$ cat src/rtl/mem_multi_beat_seq_pkg.sv
// Shared types, defaults and helpers for the multi-beat memory sequencer.
`ifndef DATA_WIDTH
`define DATA_WIDTH 64
`endif

package mem_seq_pkg;

  typedef enum logic {
    IDLE = 1'b0,
    RUN  = 1'b1
  } seq_state_e;

  localparam int DEFAULT_DATA_WIDTH  = `DATA_WIDTH;
  localparam int DEFAULT_MAX_BEATS   = 4;
  localparam int DEFAULT_BEAT_STRIDE = 8;

  // Byte offset of beat idx from the request base; wraps at the address width.
  function automatic logic [DEFAULT_DATA_WIDTH-1:0] beat_offset(input int unsigned idx,
                                                                input int unsigned stride);
    logic [DEFAULT_DATA_WIDTH-1:0] off;
    off = DEFAULT_DATA_WIDTH'(idx) * DEFAULT_DATA_WIDTH'(stride);
    return off;
  endfunction

endpackage

$ cat src/rtl/mem_multi_beat_seq_if.sv
// Request / memory-beat bus of the multi-beat sequencer.
// Handshake: a beat transfers on a rising clk edge where beat_valid && mem_ready;
// beat_valid, beat_addr and beat_idx stay stable until that transfer, and the
// requester holds every req_* signal stable while stall is high.
interface mem_multi_beat_seq_if
  import mem_seq_pkg::*;
#(
  parameter int DATA_WIDTH = DEFAULT_DATA_WIDTH,
  parameter int CNT_W      = $clog2(DEFAULT_MAX_BEATS + 1)
);
  logic                  req_valid;
  logic                  req_is_store;
  logic [DATA_WIDTH-1:0] base_addr;
  logic [CNT_W-1:0]      num_beats;
  logic                  flush;
  logic                  mem_ready;
  logic                  beat_valid;
  logic [DATA_WIDTH-1:0] beat_addr;
  logic                  beat_is_store;
  logic [CNT_W-1:0]      beat_idx;
  logic                  beat_last;
  logic                  stall;
  logic                  done;
  logic                  err_len;
  seq_state_e            state;

  modport master (
    output req_valid, req_is_store, base_addr, num_beats, flush, mem_ready,
    input  beat_valid, beat_addr, beat_is_store, beat_idx, beat_last, stall,
           done, err_len, state
  );

  modport slave (
    input  req_valid, req_is_store, base_addr, num_beats, flush, mem_ready,
    output beat_valid, beat_addr, beat_is_store, beat_idx, beat_last, stall,
           done, err_len, state
  );
endinterface

$ cat src/rtl/mem_multi_beat_seq_beat_counter.sv
// Modulo counter with synchronous clear, enable and a terminal-count compare.
// On an enabled step at the terminal value it wraps back to zero.
module beat_counter #(
  parameter int W = 3
) (
  input  logic         clk,
  input  logic         rst_n,
  input  logic         clr,
  input  logic         en,
  input  logic [W-1:0] term,
  output logic [W-1:0] count,
  output logic         at_term
);
  logic [W-1:0] cnt_q;

  assign count   = cnt_q;
  assign at_term = (cnt_q == term);

  // Clear has priority over counting so an abort always returns to zero.
  always_ff @(posedge clk or negedge rst_n) begin
    if (!rst_n) begin
      cnt_q <= '0;
    end else if (clr) begin
      cnt_q <= '0;
    end else if (en) begin
      cnt_q <= at_term ? '0 : cnt_q + W'(1);
    end
  end
endmodule

$ cat src/rtl/mux2.sv
// Generic two-input multiplexer used for gating control signals.
module mux2 #(
  parameter int W = 1
) (
  input  logic [W-1:0] a,
  input  logic [W-1:0] b,
  input  logic         sel,
  output logic [W-1:0] y
);
  // sel=0 passes a, sel=1 passes b.
  always_comb y = sel ? b : a;
endmodule

$ cat src/rtl/mem_multi_beat_seq.sv
// Splits one load/store request into 1..MAX_BEATS sequential memory beats at
// base_addr + k*BEAT_STRIDE, stalling the pipeline until the last beat is taken.
module mem_multi_beat_seq
  import mem_seq_pkg::*;
#(
  parameter int          DATA_WIDTH  = DEFAULT_DATA_WIDTH,
  parameter int          MAX_BEATS   = DEFAULT_MAX_BEATS,
  parameter int unsigned BEAT_STRIDE = DEFAULT_BEAT_STRIDE,
  parameter int          CNT_W       = $clog2(MAX_BEATS + 1)
) (
  input logic                clk,
  input logic                rst_n,
  mem_multi_beat_seq_if.slave bus
);
  seq_state_e       state_q, state_d;
  logic [CNT_W-1:0] idx_q;
  logic [CNT_W-1:0] last_idx;
  logic             at_last;
  logic             busy;
  logic             legal;
  logic             req_ok;
  logic             beat_valid;
  logic             accept;
  logic             beat_last;
  logic             stall_raw;
  logic             stall;
  logic             abort;
  logic             done_q;
  logic             err_len_q;

  assign busy     = (state_q == RUN);
  assign legal    = (bus.num_beats != '0) && (bus.num_beats <= CNT_W'(MAX_BEATS));
  assign last_idx = bus.num_beats - CNT_W'(1);
  assign req_ok   = rst_n && bus.req_valid && legal;
  // Dropping req_valid mid-sequence is handled exactly like a flush.
  assign abort    = bus.flush || (busy && !bus.req_valid);

  // Flush suppresses the beat in the same cycle it is raised.
  mux2 #(.W(1)) u_valid_mux (
    .a   (req_ok),
    .b   (1'b0),
    .sel (bus.flush),
    .y   (beat_valid)
  );

  assign accept    = beat_valid && bus.mem_ready;
  assign beat_last = beat_valid && at_last;
  assign stall_raw = !(accept && beat_last);

  // Stall only while a beat is actually being presented.
  mux2 #(.W(1)) u_stall_mux (
    .a   (1'b0),
    .b   (stall_raw),
    .sel (beat_valid),
    .y   (stall)
  );

  beat_counter #(.W(CNT_W)) u_beat_counter (
    .clk     (clk),
    .rst_n   (rst_n),
    .clr     (abort),
    .en      (accept),
    .term    (last_idx),
    .count   (idx_q),
    .at_term (at_last)
  );

  // State register.
  always_ff @(posedge clk or negedge rst_n) begin
    if (!rst_n) begin
      state_q <= IDLE;
    end else begin
      state_q <= state_d;
    end
  end

  // Next state: RUN after a non-final accept, back to IDLE on the final accept or an abort.
  always_comb begin
    state_d = state_q;
    case (state_q)
      IDLE: if (accept && !beat_last) state_d = RUN;
      RUN:  if (abort || (accept && beat_last)) state_d = IDLE;
      default: state_d = IDLE;
    endcase
  end

  // Registered one-cycle status pulses: completion and illegal length.
  always_ff @(posedge clk or negedge rst_n) begin
    if (!rst_n) begin
      done_q    <= 1'b0;
      err_len_q <= 1'b0;
    end else begin
      done_q    <= accept && beat_last;
      err_len_q <= bus.req_valid && !legal && !busy;
    end
  end

  assign bus.beat_valid    = beat_valid;
  assign bus.beat_addr     = rst_n ? bus.base_addr + beat_offset(32'(idx_q), BEAT_STRIDE) : '0;
  assign bus.beat_is_store = rst_n && bus.req_is_store;
  assign bus.beat_idx      = idx_q;
  assign bus.beat_last     = beat_last;
  assign bus.stall         = stall;
  assign bus.done          = done_q;
  assign bus.err_len       = err_len_q;
  assign bus.state         = state_q;

  // The requester must keep req_valid high for the whole sequence.
  req_held_while_busy: assert property (
    @(posedge clk) disable iff (!rst_n) (busy && !bus.flush) |-> bus.req_valid
  );
endmodule

$ cat src/flat_wrapper.sv
// flat-port wrapper written by rule: the top's interface ports become plain ports
module mem_multi_beat_seq_flat import mem_seq_pkg::*;
#(
  parameter int          DATA_WIDTH  = DEFAULT_DATA_WIDTH,
  parameter int          MAX_BEATS   = DEFAULT_MAX_BEATS,
  parameter int unsigned BEAT_STRIDE = DEFAULT_BEAT_STRIDE,
  parameter int          CNT_W       = $clog2(MAX_BEATS + 1)
)
  (clk, rst_n, bus_req_valid, bus_req_is_store, bus_base_addr, bus_num_beats, bus_flush, bus_mem_ready, bus_beat_valid, bus_beat_addr, bus_beat_is_store, bus_beat_idx, bus_beat_last, bus_stall, bus_done, bus_err_len, bus_state);
  mem_multi_beat_seq_if #(.DATA_WIDTH(DATA_WIDTH), .CNT_W(CNT_W)) bus_i ();
  input logic clk;
  input logic rst_n;
  input wire logic [$bits(bus_i.req_valid)-1:0] bus_req_valid;
  input wire logic [$bits(bus_i.req_is_store)-1:0] bus_req_is_store;
  input wire logic [$bits(bus_i.base_addr)-1:0] bus_base_addr;
  input wire logic [$bits(bus_i.num_beats)-1:0] bus_num_beats;
  input wire logic [$bits(bus_i.flush)-1:0] bus_flush;
  input wire logic [$bits(bus_i.mem_ready)-1:0] bus_mem_ready;
  output wire logic [$bits(bus_i.beat_valid)-1:0] bus_beat_valid;
  output wire logic [$bits(bus_i.beat_addr)-1:0] bus_beat_addr;
  output wire logic [$bits(bus_i.beat_is_store)-1:0] bus_beat_is_store;
  output wire logic [$bits(bus_i.beat_idx)-1:0] bus_beat_idx;
  output wire logic [$bits(bus_i.beat_last)-1:0] bus_beat_last;
  output wire logic [$bits(bus_i.stall)-1:0] bus_stall;
  output wire logic [$bits(bus_i.done)-1:0] bus_done;
  output wire logic [$bits(bus_i.err_len)-1:0] bus_err_len;
  output wire logic [$bits(bus_i.state)-1:0] bus_state;
  assign bus_i.req_valid = bus_req_valid;
  assign bus_i.req_is_store = bus_req_is_store;
  assign bus_i.base_addr = bus_base_addr;
  assign bus_i.num_beats = bus_num_beats;
  assign bus_i.flush = bus_flush;
  assign bus_i.mem_ready = bus_mem_ready;
  assign bus_beat_valid = bus_i.beat_valid;
  assign bus_beat_addr = bus_i.beat_addr;
  assign bus_beat_is_store = bus_i.beat_is_store;
  assign bus_beat_idx = bus_i.beat_idx;
  assign bus_beat_last = bus_i.beat_last;
  assign bus_stall = bus_i.stall;
  assign bus_done = bus_i.done;
  assign bus_err_len = bus_i.err_len;
  assign bus_state = bus_i.state;
  mem_multi_beat_seq #(.DATA_WIDTH(DATA_WIDTH), .MAX_BEATS(MAX_BEATS), .BEAT_STRIDE(BEAT_STRIDE), .CNT_W(CNT_W)) u_core (.clk(clk), .rst_n(rst_n), .bus(bus_i));
endmodule
$ cat config.mk
export PLATFORM = ihp-sg13g2
export DESIGN_NAME = mem_multi_beat_seq_flat
export DESIGN_NICKNAME = d
export VERILOG_FILES = /design/src/rtl/mem_multi_beat_seq_pkg.sv /design/src/rtl/mem_multi_beat_seq_if.sv /design/src/rtl/mem_multi_beat_seq_beat_counter.sv /design/src/rtl/mux2.sv /design/src/rtl/mem_multi_beat_seq.sv /design/src/flat_wrapper.sv
export SDC_FILE = /design/constraint.sdc
export NUM_CORES = 1
export LEC_CHECK = 0
export BUFFER_PORTS_ARGS = -buffer_cell sg13g2_buf_4
export CAP_MARGIN = 20
export CELL_PAD_IN_SITES_DETAIL_PLACEMENT = 1
export CELL_PAD_IN_SITES_GLOBAL_PLACEMENT = 1
export CORE_MARGIN = 22
export CORE_UTILIZATION = 36
export CTS_BUF_LIST = sg13g2_buf_8 sg13g2_buf_16
export DETAILED_ROUTE_END_ITERATION = 12
export GPL_ROUTABILITY_DRIVEN = 0
export PLACE_DENSITY = 0.95
export SYNTH_ARGS = -nofsm -noshare
export SYNTH_HDL_FRONTEND = slang
export SYNTH_SLANG_ARGS = --single-unit
$ cat constraint.sdc
create_clock -name clk -period 2.2 [get_ports clk]
set_input_delay 0.22 -clock clk [delete_from_list [all_inputs] [get_ports clk]]
set_output_delay 0.22 -clock clk [all_outputs]
set_load 0.1 [all_outputs]
==> results of run 1 <==
cells by family (layout without fill, tap and decap cells):
family / Yosys count / after routing / synth area share
AO/OA/AOI/OAI: 64 / 64 / 0.146
XOR/XNOR: 24 / 24 / 0.0849
buffers and inverters: 49 / 202 / 0.0999
flip-flops: 6 / 6 / 0.0716
multiplexers: 16 / 16 / 0.0707
AND/OR/NAND/NOR: 222 / 222 / 0.527
routing by layer:
metal	GRT usage	share of wire	wire length, µm	vias to the layer above
Metal4	0	0.016	244	2
Metal2	0.247	0.57	8720	1522
Metal5	0	0.00045	7	-
Metal1	-	-	-	1663
Metal3	0.127	0.42	6440	59
worst max path at each step:
| stage | from | endpoint | slack (ns) | cells after the start |
|---|---|---|---|---|
| 3_5_place_dp | bus_base_addr[34] | bus_beat_addr[52] | 0.14 | 8 |
| 4_1_cts | bus_base_addr[34] | bus_beat_addr[52] | 0.13 | 8 |
| 2_1_floorplan | u_core.u_beat_counter.count[2] | bus_beat_addr[48] | 0.01 | 8 |
| 6_report | bus_base_addr[20] | bus_beat_addr[38] | 0.24 | 8 |
| 5_1_grt | bus_base_addr[20] | bus_beat_addr[38] | 0.12 | 8 |
| 3_3_place_gp | bus_base_addr[34] | bus_beat_addr[52] | 0.26 | 8 |
synthesized netlist by cell type, types with 4 or more instances:
master,count
inv_1,13
buf_2,13
mux2_1,16
nand3_1,21
nand3b_1,4
nand2_1,15
or3_1,22
nor4_1,10
xnor2_1,24
dfrbpq_1,6
buf_1,18
nor3_1,20
nand4_1,27
and2_1,30
and4_1,9
a21oi_1,29
nor2b_1,4
nor2_1,47
o21ai_1,31
and3_1,4
sequential cells by signal, summed over array words and instances (netlist names):
| signal | flops |
|---|---|
| u_core.bus.state | 1 |
| u_core.bus.done | 1 |
| u_core.bus.err_len | 1 |
| u_core.u_beat_counter.count | 3 |
critical path, stage by stage:
cell	delay [ns]
buf_4	0.08
and4_1	0.20
and4_1	0.29
nand2_1	0.21
buf_1	0.19
nor3_1	0.18
mux2_1	0.21
buf_4	0.15
metrics by stage:
| stage | total power, µW | setup slack [ns] | std cells | instance area, µm² |
|---|---|---|---|---|
| 2_1_floorplan | 466 | 0.0131 | 381 | 4150 |
| 5_1_grt | 827 | 0.123 | 534 | 6300 |
| 6_report | 800 | 0.237 | 534 | 6300 |
| 3_5_place_dp | 667 | 0.138 | 528 | 6200 |
| 4_1_cts | 803 | 0.132 | 531 | 6270 |
| 3_3_place_gp | 656 | 0.255 | 528 | 6200 |
layout make-up:
cell class | instances | share of cell area
flip-flops and latches | 6 | 0.0467
repair buffers | 186 | 0.384
clock buffers | 3 | 0.0112
inverters | 13 | 0.0112
multi-input cells | 326 | 0.547
report_power, final:
group / switching, µW / internal (µW) / total, µW
Sequential: 1.23 / 151 / 152
Clock: 34.3 / 99.9 / 134
Combinational: 344 / 169 / 514
repair_timing:
item,CTS,global route
setup buffers,0,3
gates resized for setup,0,0
setup endpoints to repair,0,9
hold endpoints to repair,0,0
==> metrics, run 1 <==
drt drc 0; ranking of synthesized cells by area xnor2_1 8.5%, nor2_1 8.3%, dfrbpq_1 7.2%; Die Y-Extent between 150 and 200 µm; effective utilization at floorplan 0.364; Post-Synthesis Net Count 454; slew at the pin with the worst max-slew slack between 0.3 and 0.4 ns; post-layout minimum cycle time 1.96 ns; vias in the first global route 3266; final global-route overflow total 0; antenna violations before repair 0; # nets final approximately 600; number of synthesized register bits 6; Antenna Cells 0; layout cell share with drive strength beyond 1 0.305; Root Buffer buf_8; number of buffers inserted for hold repair after clock tree synthesis 0; Num CTS Buffers 3; Final Skew 0.000264 ns; Skew-Pair Late Insertion Delay between 0.1 and 0.15 ns; clock-pin slew on the worst setup and hold paths 0.02 ns; Peak Freq 510 MHz; worst min-delay path class in2reg; most frequent cells in the layout 147 x buf_4, 47 x nor2_1, 39 x buf_1, 31 x o21ai_1, 30 x and2_1; Fin. Hold Viols 0; Post-Synthesis Mean Instance Area 10.8 µm²; Clock H-tree levels 1; result of the run complete, no violations; endpoint class of the critical path primary output; largest voltage drop on the vdd net 2.34 mV; dominant synthesized flop cell dfrbpq_1; core region area 11300 µm²; Cells on Worst Hold Path 3; number of max-cap violations 0; Reg area 294 µm²; number of sinks handled by clock tree synthesis 6; growth of design area from synthesis to finish 53.4%; ports placed on the boundary ~150; vias per cell 6.08; multi-input gate area in the final layout roughly 3400 µm²; final WL 15400 µm; wire length of the first global-routing pass approximately 23000 µm; gate count of the mapped netlist 381; count of input and output buffers 146; crit path max fanout 8; total of fill cells in the finished design 872; critical path required time around 2.0 ns; type of origin of the critical path input pin; number of warning messages in the yosys log 1; average wire per standard cell 28.9 µm; post-synthesis sequential area ratio 0.0716; area of the mapped netlist 4100 µm²; data arrival time at the worst-slack endpoint between 1.5 and 2 ns; pins over their slew limit 0; RSZ-0062 raised after global routing no; Final Setup Violations 0; sink of the worst hold path u_core.bus.err_len; total die area 22700 µm²; CTS tree built; share of the clock period used by the worst path 0.892; startpoint of the tightest hold check path bus_req_valid; Hold WS 0.259 ns; Unique masters post-synth 30; overall die width 151 µm; leakage power figure 0.299 µW; maximum number of pins on one net before global-route repair 9; Core Rows 28; detailed placement HPWL 13600 µm; utilization of the core after routing 0.558; number of max-fanout violations in the final report 0; cell depth of the worst flop-to-flop path 6; library cell with the largest summed area after synthesis xnor2_1; worst relative slew slack 0.852; number of well-tap cells placed 0; Clock Path Buffers 2; leading cell type in the layout, fill and taps excluded buf_4; overall track demand over capacity in global routing 0.0897; crit path kind in2out; Worst R2R Setup Slack 0.87 ns; Vias about 3200; worst r2r src u_core.u_beat_counter.count[2]; first drt pass iteration count 4; Power Density approximately 130 nW/µm²; Starting DRT DRC Count 235; Reg2Reg Capture Point u_core.u_beat_counter.count[0]; number of routed nets with antenna violations 0; total negative slack for setup checks 0 ns; top-area cell type share of the netlist area 0.0849
No activity file was read; power rests on OpenSTA's default activity.
==> run 2: changes to the inputs <==
- ABC_CLOCK_PERIOD_IN_PS: default -> 2200
- CTS_BUF_LIST: sg13g2_buf_8 sg13g2_buf_16 -> default
- SYNTH_HIERARCHICAL: default -> 1
==> run 2 against run 1 <==
Maximum frequency shrank 2.3%. Combinational power grew 13%. Flip-flop and latch count is the same. Design area grew 0.66%. Clock power shrank 39%. Sequential share of layout area is essentially flat. Critical endpoint is now bus_beat_addr[54]. Largest power group unchanged.
==> metrics, run 2 <==
result of the run complete, no violations (unchanged); vias per cell 5.80 (was 6.08); first drt pass iteration count 4 (unchanged); pins over their slew limit 0 (unchanged); Comb power frac 0.707 (was 0.642); crit path max fanout 6 (was 8); count of input and output buffers 146 (unchanged); number of sinks handled by clock tree synthesis 6 (unchanged); critical path required time 1.98 ns (about the same); Power Density 129 nW/µm² (was 127 nW/µm²); Core Rows 28 (unchanged); post-synthesis sequential area ratio 0.0706 (was 0.0716); Clock Path Buffers 2 (unchanged); top-area cell type share of the netlist area 0.161 (was 0.0849); number of max-cap violations 0 (unchanged); growth of design area from synthesis to finish 52.2% (was 53.4%); Antenna Cells 0 (unchanged); average wire per standard cell 28.0 µm (was 28.9 µm); number of routed nets with antenna violations 0 (unchanged); number of warning messages in the yosys log 7 (was 1); area of placed instances 6270 µm² (was 6200 µm²); switching power as a share of total power 0.505 (was 0.475); design internal power 405 µW (was 420 µW); clock network fraction of design power 0.100 (was 0.168); number of buffers inserted for hold repair after clock tree synthesis 0 (unchanged); Peak Freq 498 MHz (was 510 MHz); detailed placement HPWL 13300 µm (was 13600 µm); Fin. Hold Viols 0 (unchanged); Final Setup Violations 0 (unchanged); total power draw 819 µW (was 800 µW); wire length of the first global-routing pass 22800 µm (was 23200 µm); antenna violations before repair 0 (unchanged); Cells after DPL 529 (was 528); area of the mapped netlist 4160 µm² (was 4100 µm²); Final Skew 0.00577 ns (was 0.000264 ns); worst r2r src u_core/u_beat_counter/count[1] (was u_core.u_beat_counter.count[2]); slew at the pin with the worst max-slew slack 0.454 ns (was 0.371 ns); post-layout minimum cycle time 2.01 ns (was 1.96 ns); top post-synthesis cells by count 70 x nor2_1, 39 x and2_1, 37 x mux2_1, 25 x nand4_1 (was 47 x nor2_1, 31 x o21ai_1, 30 x and2_1, 29 x a21oi_1, 27 x nand4_1); Post-Synthesis Mean Instance Area 11.0 µm² (was 10.8 µm²); type of origin of the critical path input pin (unchanged); share of the clock period used by the worst path 0.913 (was 0.892); Vias 3102 (was 3246); number of synthesized register bits 6 (unchanged); Clock H-tree levels 1 (unchanged); Hold WS 0.246 ns (was 0.259 ns); Root Buffer buf_4 (was buf_8); utilization of the core after routing 0.559 (was 0.558); crit path kind in2out (unchanged); gate count of the mapped netlist 380 (was 381); post-route cell area 6340 µm² (was 6300 µm²); total of fill cells in the finished design 882 (was 872); Starting DRT DRC Count 216 (was 235); data arrival time at the worst-slack endpoint 1.79 ns (was 1.74 ns); leading cell type in the layout, fill and taps excluded buf_4 (unchanged); leakage power figure 0.300 µW (was 0.299 µW); RSZ-0062 raised after global routing no (unchanged); ports placed on the boundary 147 (unchanged); most frequent cells in the layout 150 x buf_4, 68 x nor2_1, 38 x and2_1, 37 x mux2_1, 32 x buf_1 (was 147 x buf_4, 47 x nor2_1, 39 x buf_1, 31 x o21ai_1, 30 x and2_1); most used standard cell by instance count after synthesis nor2_1 (unchanged); maximum number of pins on one net before global-route repair 9 (unchanged); number of max-fanout violations in the final report 0 (unchanged); endpoint class of the critical path primary output (unchanged); max reg flops 3 (unchanged); library cell with the largest summed area after synthesis mux2_1 (was xnor2_1); share of total power in sequential cells 0.193 (was 0.190); number of well-tap cells placed 0 (unchanged); Final Non-Filler Cells 535 (was 534); startpoint of the tightest hold check path bus_req_valid (unchanged); vias in the first global route 3174 (was 3266); final global-route overflow total 0 (unchanged); Skew-Pair Late Insertion Delay 0.16 ns (was 0.12 ns); # nets final 609 (unchanged); final WL 15000 µm (was 15400 µm); effective utilization at floorplan 0.368 (was 0.364); drt drc 0 (unchanged); clock-pin slew on the worst setup and hold paths 0.03 ns (was 0.02 ns); worst min-delay path class in2reg (unchanged); CTS tree built (unchanged); layout cell share with drive strength beyond 1 0.308 (was 0.305); overall die width 152 µm (was 151 µm); Num CTS Buffers 3 (unchanged); overall track demand over capacity in global routing 0.0853 (was 0.0897); Unique masters post-synth 33 (was 30); worst relative slew slack 0.819 (was 0.852); dominant synthesized flop cell dfrbpq_1 (unchanged); Die Y-Extent 152 µm (was 151 µm); ranking of synthesized cells by area mux2_1 16%, nor2_1 12%, and2_1 8.5% (was xnor2_1 8.5%, nor2_1 8.3%, dfrbpq_1 7.2%); critical path launch point bus_base_addr[13] (was bus_base_addr[20]); largest voltage drop on the vdd net 2.34 mV (about the same); total die area 23000 µm² (was 22700 µm²); net switching power 414 µW (was 380 µW); core region area 11300 µm² (about the same)
-- run 2: changes by cell type in the layout (fill, tap and decap cells not counted), moves of 11 or more --
cell and change:
or3_1 -17, nor2_1 +21, o21ai_1 -20, inv_1 +11
a21oi_1 -14, mux2_1 +21
-- run 2: final cells by class --
| type | instances | area [µm²] | share of cell area |
|---|---|---|---|
| Timing Repair Buffer | 179 | 2380 | 0.376 |
| Clock buffer | 4 | 50.8 | 0.00802 |
| Sequential cell | 6 | 296 | 0.0467 |
| Tie cell | 2 | 14.5 | 0.00229 |
| Multi-Input combinational cell | 320 | 3460 | 0.547 |
| Inverter | 24 | 131 | 0.0206 |
-- run 2: metal layers --
metal / wire length [µm] / track usage / vias to the layer above / share of wire
Metal1: - / - / 1622 / -
Metal2: 8720 / 0.240 / 1436 / 0.58
Metal3: 5860 / 0.115 / 44 / 0.39
Metal4: 394 / 0.00158 / 0 / 0.026
Metal5: 0 / 0 / - / 0
-- run 2: cell families (layout without fill, tap and decap cells) --
| logic type | Yosys count | count (layout) | share of synthesized area |
|---|---|---|---|
| AND/OR/NAND/NOR | 232 | 232 | 0.513 |
| buffers and inverters | 53 | 207 | 0.105 |
| multiplexers | 38 | 38 | 0.166 |
| AO/OA/AOI/OAI | 26 | 26 | 0.0601 |
| XOR/XNOR | 24 | 24 | 0.0837 |
| flip-flops | 6 | 6 | 0.0706 |
| other | 1 | 2 | 0.00174 |
-- run 2: final timing paths --
| kind | endpoint | slack (ns) | depth (start not counted) |
|---|---|---|---|
| worst max-delay path | bus_beat_addr[54] | 0.19 | 9 |
| worst min-delay path | u_core/bus.state | 0.25 | 3 |
| worst max register to register | u_core/bus.state | 1.00 | 7 |
| worst min register to register | u_core/bus.err_len | 0.33 | 1 |
| max in group asynchronous | u_core/u_beat_counter/count[2] | 1.50 | 3 |
| min in group asynchronous | u_core/bus.state | 0.46 | 2 |
-- run 2: critical path, stage by stage --
cell and delay, ns:
buf_4 0.08, and4_1 0.24, nand4_1 0.22, or4_1 0.23, buf_1 0.10, buf_1 0.12, nor4_1 0.21, mux2_1 0.22
buf_4 0.14
-- run 2: power groups by stage --
stage | Clock [µW] | Combinational (µW) | Sequential, µW
final | 82.0 | 579 | 158
after detailed placement | 0 | 581 | 159
after CTS | 82.8 | 583 | 158
after global placement | 0 | 568 | 159
after floorplan | 0 | 349 | 178
after global routing | 89.6 | 609 | 158
-- run 2: timing repair --
action | 4_1_cts | 5_1_grt
endpoints found under the setup margin | 0 | 1
gates resized for setup | 0 | 0
hold endpoints to repair | 0 | 0
setup buffers | 0 | 2
-- run 2: through the flow --
stage               setup slack (ns)  setup TNS (ns)
finish                         0.192               0
global route                  0.0655               0
CTS                           0.0921               0
detailed placement            0.0925               0
global placement               0.191               0
floorplan                    -0.0149         -0.0149
==> run 3: changes to the inputs <==
- CORE_MARGIN: 22 -> default
==> run 3 against run 2 <==
Clock power decreased by 2%. Global-route usage increased by 0.60 points. Total power decreased by 0.46%. Cell count decreased by 0.37%. Critical path type unchanged. Largest power group unchanged. Highest routed layer unchanged.
==> metrics, run 3 (synthesized netlist as in run 2, its figures left out) <==
result of the run complete, no violations (unchanged); final WL 14000 µm (was 15000 µm); largest voltage drop on the vdd net 2.62 mV (was 2.34 mV); switching power as a share of total power 0.504 (was 0.505); share of the clock period used by the worst path 0.943 (was 0.913); post-layout minimum cycle time 2.08 ns (was 2.01 ns); final global-route overflow total 0 (unchanged); effective utilization at floorplan 0.368 (unchanged); Clock Path Buffers 2 (unchanged); Peak Freq 482 MHz (was 498 MHz); number of cells upsized or downsized after cts 0 (unchanged); ports placed on the boundary 147 (unchanged); Worst R2R Setup Slack 1.12 ns (was 1.00 ns); Antenna Cells 0 (unchanged); Fin. Hold Viols 0 (unchanged); total negative slack for setup checks 0 ns (unchanged); maximum number of pins on one net before global-route repair 9 (unchanged); Hold WS 0.244 ns (was 0.246 ns); vias per cell 5.91 (was 5.80); Core Rows 28 (unchanged); layout cell share with drive strength beyond 1 0.310 (was 0.308); share of total power in sequential cells 0.193 (about the same); design internal power 404 µW (was 405 µW); number of well-tap cells placed 0 (unchanged); type of origin of the critical path input pin (unchanged); cell depth of the worst flop-to-flop path 7 (unchanged); leading cell type in the layout, fill and taps excluded buf_4 (unchanged); Starting DRT DRC Count 289 (was 216); Power Density 129 nW/µm² (about the same); worst slack at placement 0.115 ns (was 0.0925 ns); number of max-cap violations 0 (unchanged); Die Y-Extent 143 µm (was 152 µm); Skew-Pair Late Insertion Delay 0.16 ns (about the same); max layer used Metal4 (unchanged); Metal3 wire length 5410 µm (was 5860 µm); number of buffers inserted for hold repair after clock tree synthesis 0 (unchanged); net switching power 411 µW (was 414 µW); Cells after DPL 529 (unchanged); leakage power figure 0.295 µW (was 0.300 µW); crit path kind in2out (unchanged); clock network fraction of design power 0.099 (was 0.100); critical path required time 1.98 ns (about the same); count of input and output buffers 146 (unchanged); total die area 20300 µm² (was 23000 µm²); number of sinks handled by clock tree synthesis 6 (unchanged); most frequent cells in the layout 149 x buf_4, 68 x nor2_1, 38 x and2_1, 37 x mux2_1, 30 x buf_1 (was 150 x buf_4, 68 x nor2_1, 38 x and2_1, 37 x mux2_1, 32 x buf_1); average wire per standard cell 26.2 µm (was 28.0 µm); max reg flops 3 (unchanged); pins over their slew limit 0 (unchanged); wire length of the first global-routing pass 21500 µm (was 22800 µm); slew at the pin with the worst max-slew slack 0.353 ns (was 0.454 ns); # nets final 607 (was 609); first drt pass iteration count 4 (unchanged); total of fill cells in the finished design 891 (was 882); core region area 11300 µm² (unchanged); Comb power frac 0.708 (was 0.707); drt drc 0 (unchanged); number of routed nets with antenna violations 0 (unchanged); number of max-fanout violations in the final report 0 (unchanged); crit path max fanout 8 (was 6); detailed placement HPWL 12500 µm (was 13300 µm); overall track demand over capacity in global routing 0.0912 (was 0.0853); Root Buffer buf_4 (unchanged); antenna violations before repair 0 (unchanged); clock-pin slew on the worst setup and hold paths 0.03 ns (about the same); setup fix buffers added after clock tree synthesis 0 (unchanged); growth of design area from synthesis to finish 51.7% (was 52.2%); Clock H-tree levels 1 (unchanged); RSZ-0062 raised after global routing no (unchanged); WL Metal4 445 µm (was 394 µm); Cells on Worst Hold Path 2 (was 3); worst min-delay path class in2reg (unchanged); routed length on Metal2 8110 µm (was 8720 µm); endpoint class of the critical path primary output (unchanged); vias in the first global route 3210 (was 3174); data arrival time at the worst-slack endpoint 1.86 ns (was 1.79 ns); Final Non-Filler Cells 533 (was 535); Num CTS Buffers 3 (unchanged); least setup slack across all paths after layout 0.125 ns (was 0.192 ns); Final Skew 0.00334 ns (was 0.00577 ns); Final Setup Violations 0 (unchanged); worst relative slew slack 0.859 (was 0.819); Vias 3150 (was 3102); overall die width 143 µm (was 152 µm); CTS tree built (unchanged)
[run 3: area by class of cell]
| cell class | instances | area (µm²) | share of cell area |
|---|---|---|---|
| Clock buffer | 4 | 50.8 | 0.00804 |
| Timing Repair Buffer | 177 | 2360 | 0.374 |
| Inverter | 24 | 131 | 0.0207 |
| Sequential cell | 6 | 296 | 0.0468 |
| Tie cell | 2 | 14.5 | 0.00230 |
| Multi-Input combinational cell | 320 | 3460 | 0.548 |
[run 3: final timing paths]
kind | startpoint | endpoint
setup reg to reg | u_core/u_beat_counter/count[2] | u_core/bus.state
setup / recovery | bus_base_addr[21] | bus_beat_addr[62]
min in group asynchronous | rst_n | u_core/bus.done
hold / removal | bus_mem_ready | u_core/bus.done
hold reg to reg | u_core/bus.state | u_core/bus.err_len
max in group asynchronous | rst_n | u_core/u_beat_counter/count[1]
[run 3: worst max-delay path: stages]
cell	delay, ns
buf_4	0.08
and4_1	0.21
nand4_1	0.20
or4_1	0.33
buf_1	0.19
nor4_1	0.24
mux2_1	0.23
buf_4	0.15
[run 3: metal layers]
metal	track usage	vias to the layer above
Metal1	-	1622
Metal2	0.262	1437
Metal3	0.120	91
Metal4	0	0
Metal5	0	-
[run 3: per-stage QoR]
step            util  cell area [µm²]  total power (µW)
6_report       0.558             6320               815
3_5_place_dp   0.553             6270               738
2_1_floorplan      -             4210               526
4_1_cts        0.558             6320               820
5_1_grt        0.558             6320               853
3_3_place_gp   0.553             6270               724
[run 3: power groups by stage]
| stage | registers [µW] | clock network (µW) | logic (µW) |
|---|---|---|---|
| after CTS | 158 | 81.7 | 580 |
| after floorplan | 178 | 0 | 349 |
| after detailed placement | 159 | 0 | 579 |
| after global placement | 159 | 0 | 565 |
| after global routing | 158 | 86.3 | 609 |
| final | 158 | 80.4 | 577 |
